**src/rtl/mc_control_unit.sv**
```systemverilog
// Multi-cycle RV32I control unit: instruction register plus FETCH/DECODE/EXEC/MEM/WB sequencer.
// Latency (zero-wait memories): branch 3, ALU/LUI/AUIPC/JAL/JALR 4, store 4, load 5 cycles; +1 per ack-wait cycle.
// Backpressure: req held until ack (stale acks ignored); optional timeout pulses o_bus_err and halts.
//
// Optional feature macro: MC_CTRL_RV32M_EN
//   When defined, OP/funct7=0000001 (RV32M) is legal and the multiply/divide handshake
//   ports o_md_start, o_md_op and i_md_done are present.
//
// Ports:
//   i_clk, i_rst_n                 clock, asynchronous active-low reset
//   i_imem_rdata, i_imem_ack       instruction fetch data / completion
//   i_dmem_ack                     data access completion
//   i_br_less, i_br_equal          branch comparator results
//   o_imem_req, o_dmem_req         memory requests; o_mem_wren qualifies a store
//   o_instr                        instruction register
//   o_pc_wren, o_pc_sel            PC update strobe and source (0 = PC+4, 1 = ALU)
//   o_rd_wren, o_wb_sel            register-file write strobe and source
//   o_opa_sel, o_opb_sel           ALU operand selects
//   o_br_un, o_jalr_mode, o_alu_op compare mode, JALR flag, ALU operation
//   o_insn_vld, o_illegal          retire pulse, illegal-instruction pulse
//   o_bus_err, o_halted            timeout pulse, halted status
module mc_control_unit #(
    parameter int TIMEOUT_CYC  = 255,
    parameter bit ILLEGAL_HALT = 1'b1
) (
    input  logic        i_clk,
    input  logic        i_rst_n,
    input  logic [31:0] i_imem_rdata,
    input  logic        i_imem_ack,
    input  logic        i_dmem_ack,
    input  logic        i_br_less,
    input  logic        i_br_equal,
    output logic        o_imem_req,
    output logic        o_dmem_req,
    output logic        o_mem_wren,
    output logic [31:0] o_instr,
    output logic        o_pc_wren,
    output logic        o_pc_sel,
    output logic        o_rd_wren,
    output logic [1:0]  o_wb_sel,
    output logic [1:0]  o_opa_sel,
    output logic        o_opb_sel,
    output logic        o_br_un,
    output logic        o_jalr_mode,
    output logic [3:0]  o_alu_op,
    output logic        o_insn_vld,
    output logic        o_illegal,
    output logic        o_bus_err,
    output logic        o_halted
`ifdef MC_CTRL_RV32M_EN
    ,
    output logic        o_md_start,
    output logic [2:0]  o_md_op,
    input  logic        i_md_done
`endif
);

    localparam logic [6:0] OPC_LUI    = 7'b0110111;
    localparam logic [6:0] OPC_AUIPC  = 7'b0010111;
    localparam logic [6:0] OPC_JAL    = 7'b1101111;
    localparam logic [6:0] OPC_JALR   = 7'b1100111;
    localparam logic [6:0] OPC_BRANCH = 7'b1100011;
    localparam logic [6:0] OPC_LOAD   = 7'b0000011;
    localparam logic [6:0] OPC_STORE  = 7'b0100011;
    localparam logic [6:0] OPC_OPIMM  = 7'b0010011;
    localparam logic [6:0] OPC_OP     = 7'b0110011;

    localparam logic [3:0] ALU_ADD  = 4'b0000;
    localparam logic [3:0] ALU_SUB  = 4'b0001;
    localparam logic [3:0] ALU_SLL  = 4'b0010;
    localparam logic [3:0] ALU_SLT  = 4'b0011;
    localparam logic [3:0] ALU_SLTU = 4'b0100;
    localparam logic [3:0] ALU_XOR  = 4'b0101;
    localparam logic [3:0] ALU_SRL  = 4'b0110;
    localparam logic [3:0] ALU_SRA  = 4'b0111;
    localparam logic [3:0] ALU_OR   = 4'b1000;
    localparam logic [3:0] ALU_AND  = 4'b1001;
    localparam logic [3:0] ALU_INV  = 4'b1111;

    // Counter only needs to reach TIMEOUT_CYC; a disabled timeout keeps a 1-bit stub.
    localparam int              CNT_W  = (TIMEOUT_CYC < 1) ? 1 : $clog2(TIMEOUT_CYC + 1);
    localparam logic [CNT_W-1:0] TO_LIM = CNT_W'(TIMEOUT_CYC);

    typedef enum logic [2:0] {
        S_FETCH,
        S_DECODE,
        S_EXEC,
        S_MEM,
        S_WB,
        S_HALT
    } state_t;

    state_t            r_state;
    logic [31:0]       r_ir;
    logic [CNT_W-1:0]  r_wait_cnt;

    // ------------------------------------------------------------------
    // Instruction field decode (one-hot opcode classes)
    // ------------------------------------------------------------------
    logic [6:0] w_opcode;
    logic [2:0] w_funct3;
    logic [6:0] w_funct7;
    logic [4:0] w_rd;
    logic       w_f7_alt;
    logic       w_is_lui, w_is_auipc, w_is_jal, w_is_jalr, w_is_br;
    logic       w_is_ld, w_is_st, w_is_opimm, w_is_alu_r, w_is_md;
    logic       w_legal;
    logic       w_br_taken;
    logic [3:0] w_alu_op;

    assign w_opcode = r_ir[6:0];
    assign w_funct3 = r_ir[14:12];
    assign w_funct7 = r_ir[31:25];
    assign w_rd     = r_ir[11:7];
    assign w_f7_alt = (w_funct7 == 7'b0100000);

    assign w_is_lui   = (w_opcode == OPC_LUI);
    assign w_is_auipc = (w_opcode == OPC_AUIPC);
    assign w_is_jal   = (w_opcode == OPC_JAL);
    assign w_is_jalr  = (w_opcode == OPC_JALR);
    assign w_is_br    = (w_opcode == OPC_BRANCH);
    assign w_is_ld    = (w_opcode == OPC_LOAD);
    assign w_is_st    = (w_opcode == OPC_STORE);
    assign w_is_opimm = (w_opcode == OPC_OPIMM);
    assign w_is_alu_r = (w_opcode == OPC_OP) && ((w_funct7 == 7'b0000000) || w_f7_alt);
`ifdef MC_CTRL_RV32M_EN
    assign w_is_md    = (w_opcode == OPC_OP) && (w_funct7 == 7'b0000001);
`else
    assign w_is_md    = 1'b0;
`endif

    assign w_legal = w_is_lui | w_is_auipc | w_is_jal | w_is_jalr | w_is_br |
                     w_is_ld | w_is_st | w_is_opimm | w_is_alu_r | w_is_md;

    always_comb begin
        w_alu_op = ALU_INV;
        if (w_is_alu_r || w_is_opimm) begin
            case (w_funct3)
                3'b000:  w_alu_op = (w_is_alu_r && w_f7_alt) ? ALU_SUB : ALU_ADD;
                3'b001:  w_alu_op = ALU_SLL;
                3'b010:  w_alu_op = ALU_SLT;
                3'b011:  w_alu_op = ALU_SLTU;
                3'b100:  w_alu_op = ALU_XOR;
                3'b101:  w_alu_op = w_f7_alt ? ALU_SRA : ALU_SRL;
                3'b110:  w_alu_op = ALU_OR;
                default: w_alu_op = ALU_AND;
            endcase
        end else if (w_legal) begin
            // Address/target/upper-immediate forms all use the adder; the
            // RV32M path does not consume the ALU result.
            w_alu_op = ALU_ADD;
        end
    end

    always_comb begin
        w_br_taken = 1'b0;
        case (w_funct3)
            3'b000:  w_br_taken = i_br_equal;
            3'b001:  w_br_taken = ~i_br_equal;
            3'b100:  w_br_taken = i_br_less;
            3'b101:  w_br_taken = ~i_br_less;
            3'b110:  w_br_taken = i_br_less;
            3'b111:  w_br_taken = ~i_br_less;
            default: w_br_taken = 1'b0;
        endcase
    end

    // Decode outputs follow the IR directly so they are stable from DECODE
    // until the retire cycle.
    assign o_instr     = r_ir;
    assign o_alu_op    = w_alu_op;
    assign o_wb_sel    = w_is_ld ? 2'b01 : ((w_is_jal || w_is_jalr) ? 2'b10 : 2'b00);
    assign o_opa_sel   = w_is_lui ? 2'b10 :
                         ((w_is_auipc || w_is_jal || w_is_br) ? 2'b01 : 2'b00);
    assign o_opb_sel   = w_is_lui | w_is_auipc | w_is_jal | w_is_jalr | w_is_br |
                         w_is_ld | w_is_st | w_is_opimm;
    // Comparator mode: 1 = signed (BEQ/BNE/BLT/BGE), 0 = unsigned (BLTU/BGEU).
    assign o_br_un     = w_is_br & ~w_funct3[1];
    assign o_jalr_mode = w_is_jalr;

    // ------------------------------------------------------------------
    // Bus wait / timeout
    // ------------------------------------------------------------------
    logic w_waiting;
    logic w_timeout;

    assign w_waiting = ((r_state == S_FETCH) && !i_imem_ack) ||
                       ((r_state == S_MEM)   && !i_dmem_ack);
    // An ack in the limit cycle clears w_waiting, so the ack wins.
    assign w_timeout = (TIMEOUT_CYC != 0) && w_waiting && (r_wait_cnt == TO_LIM);

    always_ff @(posedge i_clk or negedge i_rst_n) begin
        if (!i_rst_n) begin
            r_wait_cnt <= '0;
        end else if (w_waiting && !w_timeout) begin
            // Saturate so a disabled timeout never wraps.
            if (r_wait_cnt != {CNT_W{1'b1}}) begin
                r_wait_cnt <= r_wait_cnt + CNT_W'(1);
            end
        end else begin
            r_wait_cnt <= '0;
        end
    end

    // ------------------------------------------------------------------
    // Sequencer
    // ------------------------------------------------------------------
`ifdef MC_CTRL_RV32M_EN
    logic r_md_busy;
`endif

    always_ff @(posedge i_clk or negedge i_rst_n) begin
        if (!i_rst_n) begin
            r_state   <= S_FETCH;
            r_ir      <= '0;
`ifdef MC_CTRL_RV32M_EN
            r_md_busy <= 1'b0;
`endif
        end else begin
            case (r_state)
                S_FETCH: begin
                    if (i_imem_ack) begin
                        r_ir    <= i_imem_rdata;
                        r_state <= S_DECODE;
                    end else if (w_timeout) begin
                        r_state <= S_HALT;
                    end
                end
                S_DECODE: begin
                    if (w_legal) begin
                        r_state <= S_EXEC;
                    end else if (ILLEGAL_HALT) begin
                        r_state <= S_HALT;
                    end else begin
                        r_state <= S_FETCH;
                    end
                end
                S_EXEC: begin
                    if (w_is_br) begin
                        r_state <= S_FETCH;
                    end else if (w_is_ld || w_is_st) begin
                        r_state <= S_MEM;
`ifdef MC_CTRL_RV32M_EN
                    end else if (w_is_md) begin
                        // First EXEC cycle issues the start pulse; done is only
                        // honoured once the operation is in flight.
                        if (!r_md_busy) begin
                            r_md_busy <= 1'b1;
                        end else if (i_md_done) begin
                            r_md_busy <= 1'b0;
                            r_state   <= S_WB;
                        end
`endif
                    end else begin
                        r_state <= S_WB;
                    end
                end
                S_MEM: begin
                    if (i_dmem_ack) begin
                        r_state <= w_is_st ? S_FETCH : S_WB;
                    end else if (w_timeout) begin
                        r_state <= S_HALT;
                    end
                end
                S_WB: begin
                    r_state <= S_FETCH;
                end
                default: begin
                    r_state <= S_HALT;
                end
            endcase
        end
    end

    // Strobes are decoded from the current state so an async reset removes
    // them immediately, and a store retires in its ack cycle.
    always_comb begin
        o_imem_req = 1'b0;
        o_dmem_req = 1'b0;
        o_mem_wren = 1'b0;
        o_pc_wren  = 1'b0;
        o_pc_sel   = 1'b0;
        o_rd_wren  = 1'b0;
        o_insn_vld = 1'b0;
        o_illegal  = 1'b0;
        o_bus_err  = 1'b0;
        o_halted   = 1'b0;
        case (r_state)
            S_FETCH: begin
                o_imem_req = 1'b1;
                o_bus_err  = w_timeout;
            end
            S_DECODE: begin
                o_illegal = ~w_legal;
                if (!w_legal && !ILLEGAL_HALT) begin
                    o_pc_wren  = 1'b1;
                    o_insn_vld = 1'b1;
                end
            end
            S_EXEC: begin
                if (w_is_br) begin
                    o_pc_wren  = 1'b1;
                    o_pc_sel   = w_br_taken;
                    o_insn_vld = 1'b1;
                end
            end
            S_MEM: begin
                o_dmem_req = 1'b1;
                o_mem_wren = w_is_st;
                o_bus_err  = w_timeout;
                if (i_dmem_ack && w_is_st) begin
                    o_pc_wren  = 1'b1;
                    o_insn_vld = 1'b1;
                end
            end
            S_WB: begin
                o_rd_wren  = (w_rd != 5'd0);
                o_pc_wren  = 1'b1;
                o_pc_sel   = w_is_jal | w_is_jalr;
                o_insn_vld = 1'b1;
            end
            default: begin
                o_halted = 1'b1;
            end
        endcase
    end

`ifdef MC_CTRL_RV32M_EN
    assign o_md_start = (r_state == S_EXEC) && w_is_md && !r_md_busy;
    assign o_md_op    = w_funct3;
`endif

endmodule

```
**config.mk**
```make
export PLATFORM = ihp-sg13g2
export DESIGN_NAME = mc_control_unit
export DESIGN_NICKNAME = d
export VERILOG_FILES = /design/src/rtl/mc_control_unit.sv
export SDC_FILE = /design/constraint.sdc
export NUM_CORES = 1
export LEC_CHECK = 0
export BUFFER_PORTS_ARGS = -buffer_cell sg13g2_buf_2
export CORE_UTILIZATION = 40
export CTS_BUF_LIST = sg13g2_buf_8 sg13g2_buf_16
export DETAILED_ROUTE_END_ITERATION = 8
export PLACE_DENSITY = 0.74
export SYNTH_ARGS = -nofsm -noshare
export SYNTH_HDL_FRONTEND = slang
export SYNTH_SLANG_ARGS = --single-unit
export TNS_END_PERCENT = 30
```
**constraint.sdc**
```tcl
create_clock -name i_clk -period 0.9 [get_ports i_clk]
set_input_delay 0.045 -clock i_clk [delete_from_list [all_inputs] [get_ports i_clk]]
set_output_delay 0.045 -clock i_clk [all_outputs]
set_load 0.01 [all_outputs]
```
==> reports/qor.yml, run 1 <==
globalplace.congestion: 0.563
cp.arrival_ps: 1190
cts_tree: "built"
multi_input_area_um2: 1880
drt_first_pass_iters: 4
p_sw_share_pct: 14.3
critPathLaunchType: "register"
tns_ps: -4270
cell_internal_pwr_mw: 3.38
ys_types: 34
drv_slew: 0
clockPowerShare_pct: 32.2
drt_iter0_markers: 86
cts_hold_buf: 0
ys_seq_area_share_pct: 50.8
synth_mux_area_share_pct: 14.9
failed_checks: "negative setup slack"
finalNonFillerCells: 397
antenna_cells: 0
slew-limit-headroom_pct: 90.1
rsz0062_at_grt: "yes"
avgSynthCellArea_um2: 19.4
syn_nets: 252
grt_antenna_before_repair: 0
timing.final.crit_period_ps: 1230
period_share_pct: 137
cts_buffers: 9
leakage_nw: 294
gr-total-overflow: 0
hold_viol_final: 0
placedCellCount: 367
combPwrFrac_pct: 2.5
grt_pass1_wl_um: 14900
cts-htree-levels: 3
synthXorXnorAreaFrac_pct: 3.15
drt-total-wl_um: 10200
grt_pass1_vias: 2242
p_switching_mw: 0.564
synth_top_area_cell: "dfrbpq_1"
required_ps: 850
core-area_um2: 9950
hold_path_startpoint: "i_imem_rdata[4]"
avgViaCountPerCell: 5.52
drc: 0
netlist_top_cells_area: "dfrbpq_1 51%, mux2_1 15%, nor2_1 3.5%"
row_count: 26
fin_util_pct: 60.2
seqCellArea_um2: 2130
final_common_cell: "buf_2"
drive_gt1_share_pct: 40.3
die_h_um: 137
irDropWorstVdd_v: 0.00686
die_width_um: 137
finalSetupViolCount: 21
gr-usage-all-layers_pct: 7.11
hp-class: "input port to register"
critPathMaxFanout: 6
root_buffer: "buf_8"
synth_top_area_share_pct: 50.8
portBuffers: 90
setup_ws_ps: -331
finish.net_count: 432
num_vias: 2193
timing.clock.skew_ps: 2.85
critPathCaptureType: "primary output"
max_freq_ghz: 0.813
clock_path_buffers: 2
drv_fanout: 0
synth_comb_area_leader: "simple AND/OR/NAND/NOR gates"
clkTransAtPathRegs_ps: 30
max_cap_violations: 0
p_per_area_nw_per_um2: 659
syn_inst: 214
criticalPathCategory: "register to primary output"
dpl.hpwl_um: 7750
area_delta_synth_final_pct: 44.3
synth_warnings: 1
seq_power_share_pct: 65.3
taps: 0
synth-seq-cells: 43
crit_start: "o_instr[2]$_DFFE_PN0P_"
synth_compound_area_share_pct: 5.60
grt_max_degree: 9
start_util_pct: 41.7
syn-cell-area_um2: 4150
status: "finished, violations left"
ant_nets: 0
cts.sinks: 43
die_area_um2: 18700
r2r-start: "o_instr[6]$_DFFE_PN0P_"
ios: 91
final_cell_mix: "100 x buf_2, 73 x buf_1, 34 x mux2_1"
yosys.area_share.simple_pct: 19.8
tightest_slew_ps: 249
clock_latency_ps: 170
route.detailed.wl_per_inst_um: 25.6
fillers: 517
[power by group through the flow]
stage	combinational, mW	clock [mW]	sequential [mW]
floorplan	0.00637	0	2.60
global placement	0.0969	0	2.60
detailed placement	0.0998	0	2.60
CTS	0.100	1.28	2.57
global route	0.110	1.35	2.57
finish	0.100	1.27	2.57
[area by class of cell]
class / instances / share of cell area (%)
sequential: 43 / 35.6
multi-input combinational: 150 / 31.4
timing repair buffer: 183 / 28.4
clock buffer: 9 / 3.55
inverter: 7 / 0.667
clock inverter: 5 / 0.455
[registers in the layout, indices dropped and copies added (netlist names)]
signal	flops
o_instr	32
r_state	3
r_wait_cnt	8
[synth_stat cells]
master    instances
a21o_1            1
a21oi_1           6
a221oi_1          3
a22oi_1           2
and2_1            6
and3_1            1
and4_1            3
and4_2            2
buf_1             5
buf_16            2
buf_2             6
buf_8             1
dfrbpq_1         43
inv_1             7
mux2_1           34
nand2_1           8
nand2_2           1
nand2b_1          6
nand3_1           5
nand3b_1          1
nand4_1           8
nor2_1           20
nor2_2            1
nor2b_1           8
nor3_1            3
nor3_2            3
nor4_1            3
nor4_2            1
o21ai_1          11
or2_1             2
or4_1             1
or4_2             1
xnor2_1           2
xor2_1            7
[metal layers]
layer | up-vias | wire, µm | GRT usage, %
Metal1 | 1150 | - | -
Metal2 | 996 | 5320 | 18.1
Metal3 | 47 | 4570 | 11.2
Metal4 | 0 | 266 | 0
Metal5 | - | 0 | 0
[critical path: stages (launching register included)]
cell,delay [ps]
dfrbpq_2,200
buf_1,90
nor3_2,40
a21o_1,140
a221oi_1,200
nor2_2,140
nor3_2,100
buf_2,110
[final timing paths]
kind | to | slack, ps | cells past startpoint
setup / recovery | o_illegal | -330 | 7
setup reg to reg | r_state[2]$_DFF_PN0_ | -220 | 8
max in group asynchronous | o_instr[4]$_DFFE_PN0P_ | 490 | 2
hold reg to reg | o_instr[21]$_DFFE_PN0P_ | 320 | 1
min in group asynchronous | o_instr[10]$_DFFE_PN0P_ | 90 | 1
hold / removal | o_instr[4]$_DFFE_PN0P_ | 60 | 2
[logic make-up (layout without fill, tap and decap cells)]
logic type	count (synthesis)	in the layout
simple gates	84	84
flops	43	43
mux	34	34
compound gates	23	23
buf+inv	21	204
xor+xnor	9	9
[per-stage QoR]
step                hold WS, ps  instance area, µm²  setup slack, ps  total power, mW
global route               53.2                5990             -441             4.03
global placement            237                5420             -143             2.69
CTS                        53.8                5800             -333             3.95
detailed placement          238                5420             -196             2.70
floorplan                   142                4230             -142             2.60
finish                     62.7                5990             -331             3.94
[timing repair]
item,in CTS,in global routing
gates resized for setup,13,28
endpoints found under the hold margin,0,0
setup buffers,10,11
pin swaps,9,16
setup endpoints to repair,39,49
Note: power is estimated with default switching activity, not from simulation.
==> run 2, diff against run 1 <==
- CELL_PAD_IN_SITES_DETAIL_PLACEMENT: default -> 1
- CELL_PAD_IN_SITES_GLOBAL_PLACEMENT: default -> 1
- PLACE_DENSITY: 0.74 -> 0.86
- clock period: 0.9 -> 1.43 ns (I/O delays scaled with it)
==> reports/qor.yml, run 2 (same netlist as run 1, synthesis figures left out) <==
globalplace.congestion: 0.570  # +1.4%
final_common_cell: "buf_2"
grt_antenna_before_repair: 0  # unchanged
core-area_um2: 9950  # unchanged
grt_pass1_wl_um: 15200  # +1.9%
finish.net_count: 366  # -15%
r2r-start: "o_instr[5]$_DFFE_PN0P_"
area_delta_synth_final_pct: 25.9
ios: 91  # unchanged
min_path_cells: 2  # unchanged
fin_util_pct: 52.5  # -7.7 points
hold_path_startpoint: "i_imem_rdata[13]"
row_count: 26  # unchanged
critPathLaunchType: "register"
r2r_cells: 6  # -2
slew-limit-headroom_pct: 89.4  # -0.66 points
grt_max_degree: 9  # unchanged
gr-total-overflow: 0  # unchanged
dpl.hpwl_um: 8090  # +4.5%
required_ps: 1360  # +510 ps
clkTransAtPathRegs_ps: 30  # about the same
avgViaCountPerCell: 5.80  # +5.0%
cts_hold_buf: 0  # unchanged
cts-htree-levels: 3  # unchanged
leakage_nw: 295  # +0.28%
timing.clock.skew_ps: 1.99  # -0.856 ps
cp.arrival_ps: 1300  # +110 ps
final_cell_mix: "93 x buf_2, 39 x dfrbpq_1, 34 x mux2_1"
timing.final.crit_period_ps: 1370
cts.sinks: 43  # unchanged
drv_fanout: 0  # unchanged
placed_area_um2: 4920  # -9.2%
max_cap_violations: 0  # unchanged
drt_first_pass_iters: 4  # unchanged
ant_nets: 0  # unchanged
preCtsSetupSlack_ps: 200  # +395 ps
hp-class: "input port to register"
portBuffers: 90  # unchanged
whs_ps: 92.4  # +29.7 ps
die_width_um: 137  # unchanged
drt-total-wl_um: 9890  # -2.7%
drc: 0  # unchanged
start_util_pct: 41.7  # unchanged
finalNonFillerCells: 331  # -17%
rsz0062_at_grt: "yes"
finalSetupViolCount: 0  # -100%
design_area_um2: 5220  # -13%
tightest_slew_ps: 266  # +16.6 ps
root_buffer: "buf_8"
drv_slew: 0  # unchanged
drt_iter0_markers: 81  # -5.8%
period_share_pct: 96.1
gr-usage-all-layers_pct: 7.25  # +0.14 points
fillers: 669  # +29%
clock_path_buffers: 2  # unchanged
num_vias: 1920  # -12%
taps: 0  # unchanged
timing.reg2reg.setup_slack_ps: 190  # +410 ps
setup_ws_ps: 56.3  # +387 ps
hold_end: "o_instr[13]$_DFFE_PN0P_"
hold_viol_final: 0  # unchanged
placedCellCount: 312  # -15%
die_h_um: 137  # unchanged
die_area_um2: 18700  # unchanged
antenna_cells: 0  # unchanged
drive_gt1_share_pct: 35.3  # -5.0 points
critPathMaxFanout: 8  # +2
largest_reg_flops: 32  # unchanged
p_per_area_nw_per_um2: 470  # -29%
irDropWorstVdd_v: 0.00512  # -25%
cts_buffers: 9  # unchanged
route.detailed.wl_per_inst_um: 29.9  # +17%
status: "finished, final reports clean"
max_freq_ghz: 0.728
r2r_end: "r_state[1]$_DFF_PN0_"
clock_latency_ps: 170  # about the same
criticalPathCategory: "register to primary output"
critPathCaptureType: "primary output"
cts_tree: "built"
grt_pass1_vias: 2162  # -3.6%
==> run 2: area by class of cell <==
cell class	count	area, µm²	area share (%)
timing repair buffer	117	1020	19.5
clock inverter	5	27.2	0.521
multi-input combinational	150	1810	34.7
inverter	7	38.1	0.729
sequential	43	2110	40.5
clock buffer	9	212	4.06
==> run 2: how the worst max path moves through the flow <==
| stage | startpoint | to | slack (ps) | cells after the start |
|---|---|---|---|---|
| 6_report | o_instr[2]$_DFFE_PN0P_ | o_illegal | 60 | 6 |
| 5_1_grt | o_instr[2]$_DFFE_PN0P_ | o_illegal | -40 | 6 |
| 4_1_cts | o_instr[31]$_DFFE_PN0P_ | o_alu_op[1] | 9 | 6 |
| 3_5_place_dp | o_instr[31]$_DFFE_PN0P_ | o_alu_op[1] | 200 | 6 |
| 3_3_place_gp | o_instr[29]$_DFFE_PN0P_ | o_alu_op[1] | 230 | 6 |
| 2_1_floorplan | o_instr[5]$_DFFE_PN0P_ | o_pc_wren | 310 | 6 |
==> run 2: metrics by stage <==
stage          total power, mW  TNS, ps
6_report                  2.46        0
5_1_grt                   2.53    -85.7
4_1_cts                   2.47        0
3_5_place_dp              1.69        0
3_3_place_gp              1.69        0
2_1_floorplan             1.64        0
==> run 2: what timing repair did <==
| item | CTS | global route |
|---|---|---|
| hold endpoints to repair | 0 | 0 |
| endpoints found under the setup margin | 0 | 8 |
| setup buffers | 0 | 5 |
| resized for setup | 0 | 8 |
==> run 2: report_power, final <==
part	internal (mW)	switching, mW
Clock	0.472	0.306
Combinational	0.0308	0.0285
Sequential	1.62	0
==> run 2: critical path: stages, from the launching register on <==
cell,delay [ps]
dfrbpq_1,250
nand2b_1,130
a21o_1,130
a221oi_1,250
nor2_2,150
nor3_2,120
buf_2,110
==> run 2: routing by layer <==
layer,wire (µm),global-route usage (%),vias up
Metal2,5730,19.6,889
Metal1,-,-,1020
Metal5,0,0,-
Metal3,4130,10.6,11
Metal4,28,0,0
==> run 3, diff against run 2 <==
- RECOVER_POWER: default -> 100
- clock period: 1.43 -> 1.5 ns (I/O delays scaled with it)
==> reports/qor.yml, run 3 (same netlist as run 1, synthesis figures left out) <==
root_buffer: "buf_8"
grtUsagemetal4_pct: 0  # unchanged
finalSetupViolCount: 0  # unchanged
clockPowerShare_pct: 32.1  # +0.4 points
p_per_area_nw_per_um2: 458  # -2.7%
hold_viol_final: 0  # unchanged
worstPathCellList: "or4_1 > nor3_2 > nand2b_1 > nand4_1 > o21ai_1 > buf_2"
crit_buf_inv: 1  # unchanged
die_h_um: 137  # unchanged
clock_path_buffers: 2  # unchanged
portBuffers: 90  # unchanged
drt_first_pass_iters: 4  # unchanged
required_ps: 1420  # +60 ps
p_sw_share_pct: 14.1  # +0.52 points
critPathMaxFanout: 4  # -4
leakage_nw: 297  # +0.87%
drv_fanout: 0  # unchanged
grt-busiest-layer: "Metal2"
irDropWorstVdd_v: 0.00272  # -47%
final_common_cell: "buf_2"
timing.final.crit_period_ps: 1430
hp-class: "input port to register"
grt_antenna_before_repair: 0  # unchanged
max_freq_ghz: 0.697
p_switching_mw: 0.333  # -0.46%
gr-total-overflow: 0  # unchanged
placed_area_um2: 4910  # -0.15%
metal3_usage_pct: 10.9  # +0.29 points
max_stage_delay_ps: 230  # -20 ps
drc: 0  # unchanged
finalNonFillerCells: 329  # -0.60%
grt_pass1_wl_um: 15000  # -1.3%
globalplace.congestion: 0.568  # -0.39%
drt-total-wl_um: 9650  # -2.5%
crit_family: "simple AND/OR/NAND/NOR gates"
metal2_usage_pct: 18.5  # -1.2 points
grt_pass1_vias: 2152  # -0.46%
core-area_um2: 9950  # unchanged
area_delta_synth_final_pct: 24.0
die_width_um: 137  # unchanged
period_share_pct: 95.6
ant_nets: 0  # unchanged
tightest_slew_ps: 243  # -22.7 ps
drive_gt1_share_pct: 27.1  # -8.3 points
grt_max_degree: 9  # unchanged
whs_ps: 97.2  # +4.82 ps
antenna_cells: 0  # unchanged
ios: 91  # unchanged
max_cap_violations: 0  # unchanged
status: "finished, final reports clean"
setup_ws_ps: 66.1  # +9.73 ps
seq_power_share_pct: 65.5  # -0.4 points
cts_tree: "built"
taps: 0  # unchanged
critPathLaunchType: "register"
criticalPathCategory: "register to primary output"
largest_reg_flops: 32  # unchanged
preCtsSetupSlack_ps: 255  # +55.3 ps
gr-usage-all-layers_pct: 7.09  # -0.16 points
fin_util_pct: 51.7  # -0.77 points
placedCellCount: 311  # -0.32%
rsz0062_at_grt: "yes"
cell_internal_pwr_mw: 2.02  # -4.7%
dpl.hpwl_um: 7740  # -4.3%
final_cell_mix: "71 x buf_2, 44 x buf_1, 43 x dfrbpq_1"
avgViaCountPerCell: 5.76  # -0.75%
row_count: 26  # unchanged
crit_slowest_cell: "or4_1"
cts.sinks: 43  # unchanged
route.detailed.wl_per_inst_um: 29.3  # -1.9%
clock_latency_ps: 170  # about the same
start_util_pct: 41.7  # unchanged
cts-htree-levels: 3  # unchanged
die_area_um2: 18700  # unchanged
drv_slew: 0  # unchanged
num_vias: 1894  # -1.4%
cp.arrival_ps: 1360  # +60 ps
design_area_um2: 5150  # -1.5%
drt_iter0_markers: 54  # -33%
timing.clock.skew_ps: 3.78  # +1.79 ps
combPwrFrac_pct: 2.4  # about the same
cts_buffers: 9  # unchanged
clkTransAtPathRegs_ps: 30  # about the same
critPathCaptureType: "primary output"
finish.net_count: 364  # -0.55%
slew-limit-headroom_pct: 90.3  # +0.91 points
==> run 3: cell count changes in the layout (fill, tap and decap cells not counted), sizes merged <==
cell and delta:
buf -2
==> run 3: repair_timing <==
item	4_1_cts	5_1_grt
hold buffers	0	0
setup endpoints to repair	0	7
gates resized for setup	0	0
setup buffers	0	4
==> run 3: cell type report <==
class / count / area (µm²)
clock buffers: 9 / 212
flip-flops and latches: 43 / 2110
repair buffers: 115 / 963
clock inverters: 5 / 27.2
inverters: 7 / 38.1
multi-input cells: 150 / 1800
fillers: 685 / 4810
==> run 3: per-stage QoR <==
stage	TNS, ps	power (mW)
after CTS	0	2.37
final	0	2.36
after floorplan	0	1.56
after global routing	-157	2.41
after global placement	0	1.61
after detailed placement	0	1.61
==> run 3: power by group through the flow <==
stage	logic (mW)	clock network, mW	registers [mW]
floorplan	0.00383	0	1.56
global placement	0.0551	0	1.56
detailed placement	0.0571	0	1.56
CTS	0.0576	0.766	1.54
global route	0.0628	0.810	1.54
finish	0.0572	0.756	1.54
==> run 3: worst paths after layout <==
check | start | end | slack (ps) | cells past startpoint
worst max register to register | o_instr[31]$_DFFE_PN0P_ | r_state[1]$_DFF_PN0_ | 260 | 6
max in group asynchronous | i_rst_n | o_instr[27]$_DFFE_PN0P_ | 850 | 3
min in group asynchronous | i_rst_n | o_instr[17]$_DFFE_PN0P_ | 220 | 1
worst min register to register | o_instr[18]$_DFFE_PN0P_ | o_instr[18]$_DFFE_PN0P_ | 320 | 1
worst max-delay path | o_instr[31]$_DFFE_PN0P_ | o_alu_op[1] | 70 | 6
worst min-delay path | i_imem_rdata[23] | o_instr[23]$_DFFE_PN0P_ | 100 | 2
==> run 3: per-layer routing <==
metal,vias up,wire (µm)
Metal1,1015,-
Metal2,864,5430
Metal3,15,4150
Metal4,0,65
Metal5,-,0
